===== src/rtl/router_iact.sv =====
// Activation router: streams one act_size*act_size burst from the GLB into the PE scratchpads.
// state | meaning
// IDLE  | no burst in flight, waiting for load_spad_ctrl
// READ  | issuing one GLB read per cycle, addresses A_READ_ADDR upward
module router_iact #(
  parameter int DATA_BITWIDTH      = 16,
  parameter int ADDR_BITWIDTH_GLB  = 10,
  parameter int ADDR_BITWIDTH_SPAD = 9,
  parameter int kernel_size        = 3,
  parameter int act_size           = 5,
  parameter int A_READ_ADDR        = 0,
  parameter int A_LOAD_ADDR        = 100
) (
  input  logic                         clk,
  input  logic                         reset,
  input  logic                         load_spad_ctrl,
  input  logic [DATA_BITWIDTH-1:0]     r_data_glb_iact,
  output logic                         read_req_glb_iact,
  output logic [ADDR_BITWIDTH_GLB-1:0] r_addr_glb_iact,
  output logic [DATA_BITWIDTH-1:0]     w_data_spad,
  output logic                         load_en_spad
);

  localparam int BURST_LEN = act_size * act_size;
  localparam int CNT_W     = $clog2(BURST_LEN + 1);

  localparam logic [CNT_W-1:0]             LAST_IDX  = CNT_W'(BURST_LEN - 1);
  localparam logic [ADDR_BITWIDTH_GLB-1:0] BASE_ADDR = ADDR_BITWIDTH_GLB'(A_READ_ADDR);

  localparam logic [0:0] IDLE = 1'b0;
  localparam logic [0:0] READ = 1'b1;

  // Integration-only parameters are sanity-checked at elaboration.
  if (kernel_size < 1 || act_size < 1 || ADDR_BITWIDTH_SPAD < 1 || A_LOAD_ADDR < 0) begin : g_bad_param
    $error("router_iact: invalid parameter set");
  end

  logic [0:0]       state;
  logic [CNT_W-1:0] cnt;

  always_ff @(posedge clk) begin
    if (reset) begin
      state             <= IDLE;
      cnt               <= '0;
      read_req_glb_iact <= 1'b0;
      r_addr_glb_iact   <= '0;
      load_en_spad      <= 1'b0;
    end else begin
      load_en_spad <= read_req_glb_iact;
      case (state)
        IDLE: begin
          if (load_spad_ctrl) begin
            state             <= READ;
            cnt               <= '0;
            read_req_glb_iact <= 1'b1;
            r_addr_glb_iact   <= BASE_ADDR;
          end
        end
        READ: begin
          // cnt tracks the index of the request currently on the bus.
          if (cnt == LAST_IDX) begin
            state             <= IDLE;
            read_req_glb_iact <= 1'b0;
          end else begin
            cnt               <= cnt + 1'b1;
            read_req_glb_iact <= 1'b1;
            r_addr_glb_iact   <= r_addr_glb_iact + 1'b1;
          end
        end
        default: begin
          state             <= IDLE;
          read_req_glb_iact <= 1'b0;
        end
      endcase
    end
  end

  assign w_data_spad = load_en_spad ? r_data_glb_iact : '0;

endmodule


===== config.mk =====
export PLATFORM = ihp-sg13g2
export DESIGN_NAME = router_iact
export DESIGN_NICKNAME = d
export VERILOG_FILES = /design/src/rtl/router_iact.sv
export SDC_FILE = /design/constraint.sdc
export NUM_CORES = 1
export LEC_CHECK = 0
export ABC_AREA = 1
export BUFFER_PORTS_ARGS = -buffer_cell sg13g2_buf_4
export CORE_UTILIZATION = 45
export DETAILED_ROUTE_END_ITERATION = 16
export HOLD_SLACK_MARGIN = 0.02
export PLACE_DENSITY = 0.82
export SYNTH_ARGS = -nofsm -noshare
export SYNTH_HDL_FRONTEND = slang
export SYNTH_SLANG_ARGS = --single-unit

===== constraint.sdc =====
create_clock -name clk -period 1.9 [get_ports clk]
set_input_delay 0.57 -clock clk [delete_from_list [all_inputs] [get_ports clk]]
set_output_delay 0.57 -clock clk [all_outputs]
set_load 0.01 [all_outputs]

==> results.txt <==
The worst register-to-register path ends at r_addr_glb_iact[7]. The worst reg-to-reg path cell count came out at 6. The largest fanout of any net on the critical path is 8.

For the global-route total usage across every layer, the log shows 0.0641. The logs give 4 for the iteration count of the initial detailed-routing pass and 88.6 nW for the static leakage. Global-route wire length before repair: 6.52 mm. In this run, CTS created clock tree buffers numbering 5. Buffers added to address setup during post-CTS repair amount to 0. The run gives 0.000750 W as the sum of internal, switching and leakage power. The time the worst path needs with I/O delays and setup works out to 1.55 ns.

The library cell used most frequently in the layout, excluding fill and tap cells, is buf_4. Area fraction of the dominant cell type after synthesis: 0.481. The initial standard-cell utilization of the core is 0.479, and the ratio of total power to cell area is 279 nW/µm². The TritonCTS sink count was 18; the y dimension of the die was 98.8 µm.

Clock-pin slew was measured on the worst setup and hold paths at 0.05 ns. Setup repair after global routing left no endpoint under its margin. The run gives 1020 as the number of global-route vias before repair. The critical path data arrival time is 0.98 ns, and the worst setup margin is 0.345 ns. The average detailed-routed wire length per instance was 19.9 µm.

Kind of start point of the critical path: a flip-flop. The detailed router put a total of 2.07 mm of wire on Metal2. Prior to clock tree synthesis, the placed netlist has a worst setup slack of 0.479 ns. Root cell of the clock tree: buf_2.

The summed negative setup slack over all endpoints was 0 ns. Buffers placed on the I/O ports in this run total 46. The area of the mapped netlist was 1830 µm²; the sequential cell area fraction in the yosys report was 0.481. Worst slew margin relative to its limit: 0.921. The tools report the endpoint of the most critical setup path as w_data_spad[10]. The repair_antennas step left the layout with diodes totalling 0. The gate count of the mapped netlist is 137, and the latest clock arrival within the worst-skew pair is 0.18 ns. IR analysis of the VDD net gives a maximum drop of 2.59 mV. The slew at the pin closest to its max-slew limit works out to 0.199 ns.

Counting distinct cell types in the post-synthesis netlist gives 21. The layout cell share with drive strength beyond 1 came out at 0.313. The count of state elements after synthesis is 18. The post-route fraction of the period consumed by the critical path was 0.818.

The kind of end point of the critical path was a primary output. Hold timing on the final database bottoms out at a slack of 0.297 ns. The biggest area contributor in the post-synthesis netlist is dfrbpq_1. The run gives 36 µm as the routed wire length on Metal4.

Yosys attributes the largest share of cell area to dfrbpq_1 48%, nand2_1 11%, inv_1 7.7%. The H-tree generated during clock tree synthesis spans 2 levels. For the fmax, the log shows 643 MHz. Using the TritonRoute via totals, the vias-per-cell ratio works out to 4.79.

For the count of final max-slew check failures, the log shows 0. The run gives 0 as the number of setup violations in the final report. TritonCTS built the clock tree.

Once the clock tree was built, the resizer swapped 0 gates to a different size. At the worst endpoint, the required time is 1.33 ns. The detail route stage leaves a number of antenna-violating nets equal to 0. The tools report the DRC violation count after routing as 0.

The top cell types in the final layout, fill and taps aside, are 46 x buf_4, 29 x nand2_1, 28 x inv_1, 18 x dfrbpq_1, 18 x tiehi. The net count of the finished layout is 227. The run finished with clean final reports. The max-capacitance violation count was 0. For the core area, the log shows 3830 µm². The type of the worst setup path was reg -> out. The detailed router placed 997 vias in this run. For this floorplan the total number of well-tap instances is 0. The run gives 0 as the overall overflow remaining after global route. The worst hold path class is reg -> reg.

The floorplan step set the die width to 98.8 µm. The run gives 16 as the number of placement rows. The tools report the launching instance or port of the critical path as load_en_spad. From synthesis to final layout, the design area changed by 46.6%.

The routed length on Metal3 is 2.03 mm, and the clock tree buffer depth is 2. The synthesis warning total came out at 1. In this run the count of I/O pins placed on the die edge is 47.

The logs give 0.00360 ns for the worst clock skew and 9770 µm² for the area of the die. The congestion estimate from routability-driven global placement came to 0.474. The final hold violation count was 0; the detailed placer's ending HPWL was 3.57 mm. The tools report the startpoint of the worst-slack reg-to-reg timing path as state. The logs give 4.13 mm for the total routed wirelength and 0 for the max-fanout violation count. Initial detailed-routing violation count: 68. In this run, post-CTS hold repair placed 0 buffers. The worst register-to-register path has a setup slack of 0.92 ns. The initial antenna violation count is 0, and the mean post-synth cell area is 13.4 µm². Pin count of the biggest net entering global routing: 9.
## logic make-up (layout without fill, tap and decap cells)
logic type	count (synthesis)	in the layout	share of synthesized area
buffers and inverters	30	84	0.0989
AO/OA/AOI/OAI	12	12	0.0653
AND/OR/NAND/NOR	76	76	0.351
other	1	18	0.00396
flip-flops	18	18	0.481
## metal layers
layer   track usage  part of all wire  vias up
Metal1            -                 -      555
Metal2        0.158              0.50      431
Metal3        0.105              0.49       11
Metal4            0            0.0087        0
Metal5            0                 0        -
## stage by stage
stage	area [µm²]	instances	utilization
3_3_place_gp	2630	201	0.687
3_5_place_dp	2630	201	0.687
6_report	2690	208	0.702
2_1_floorplan	1960	154	-
4_1_cts	2690	208	0.702
5_1_grt	2690	208	0.702
## area by class of cell
cell class              instances  area, µm²
fillers                       195       1140
flip-flops and latches         18        882
multi-input cells              88        764
repair buffers                 48        682
inverters                      29        174
tie cells                      18        131
clock buffers                   5       45.4
clock inverters                 2       10.9
## synthesized netlist by cell type
| cell | n |
|---|---|
| buf_1 | 1 |
| o21ai_1 | 2 |
| nand2_2 | 5 |
| inv_1 | 26 |
| nand3_1 | 5 |
| nand4_1 | 2 |
| a21oi_1 | 7 |
| nor2_1 | 16 |
| tiehi | 1 |
| nor2b_2 | 1 |
| nand3b_1 | 2 |
| nor3_2 | 1 |
| nand2_1 | 29 |
| a21oi_2 | 1 |
| nor2b_1 | 5 |
| inv_4 | 3 |
| nor2_2 | 3 |
| a21o_1 | 1 |
| a22oi_1 | 1 |
| dfrbpq_1 | 18 |
| nor3_1 | 7 |
## where the power goes
part	switching, W	internal (W)
sequential	0.00000617	0.000521
clock	0.0000786	0.0000553
combinational	0.0000421	0.0000468
total	0.000127	0.000623
## critical path: stages (launching register included)
cell and delay (ns):
dfrbpq_1 0.23, buf_1 0.14, buf_1 0.18, nand2_1 0.10, inv_1 0.05, buf_4 0.10
## registers in the layout, summed over array words and instances, names as in the netlist
name               cells
r_addr_glb_iact       10
load_en_spad           1
cnt                    5
state                  1
read_req_glb_iact      1
## worst min-delay path by stage
stage | start | endpoint | slack (ns) | cells after the start
after floorplan | cnt[0] | cnt[0] | 0.29 | 1
after global placement | read_req_glb_iact | load_en_spad | 0.28 | 1
after detailed placement | read_req_glb_iact | load_en_spad | 0.29 | 1
after CTS | read_req_glb_iact | load_en_spad | 0.30 | 1
after global routing | read_req_glb_iact | load_en_spad | 0.31 | 1
final | read_req_glb_iact | load_en_spad | 0.30 | 1
No activity file was read; power rests on OpenSTA's default activity.
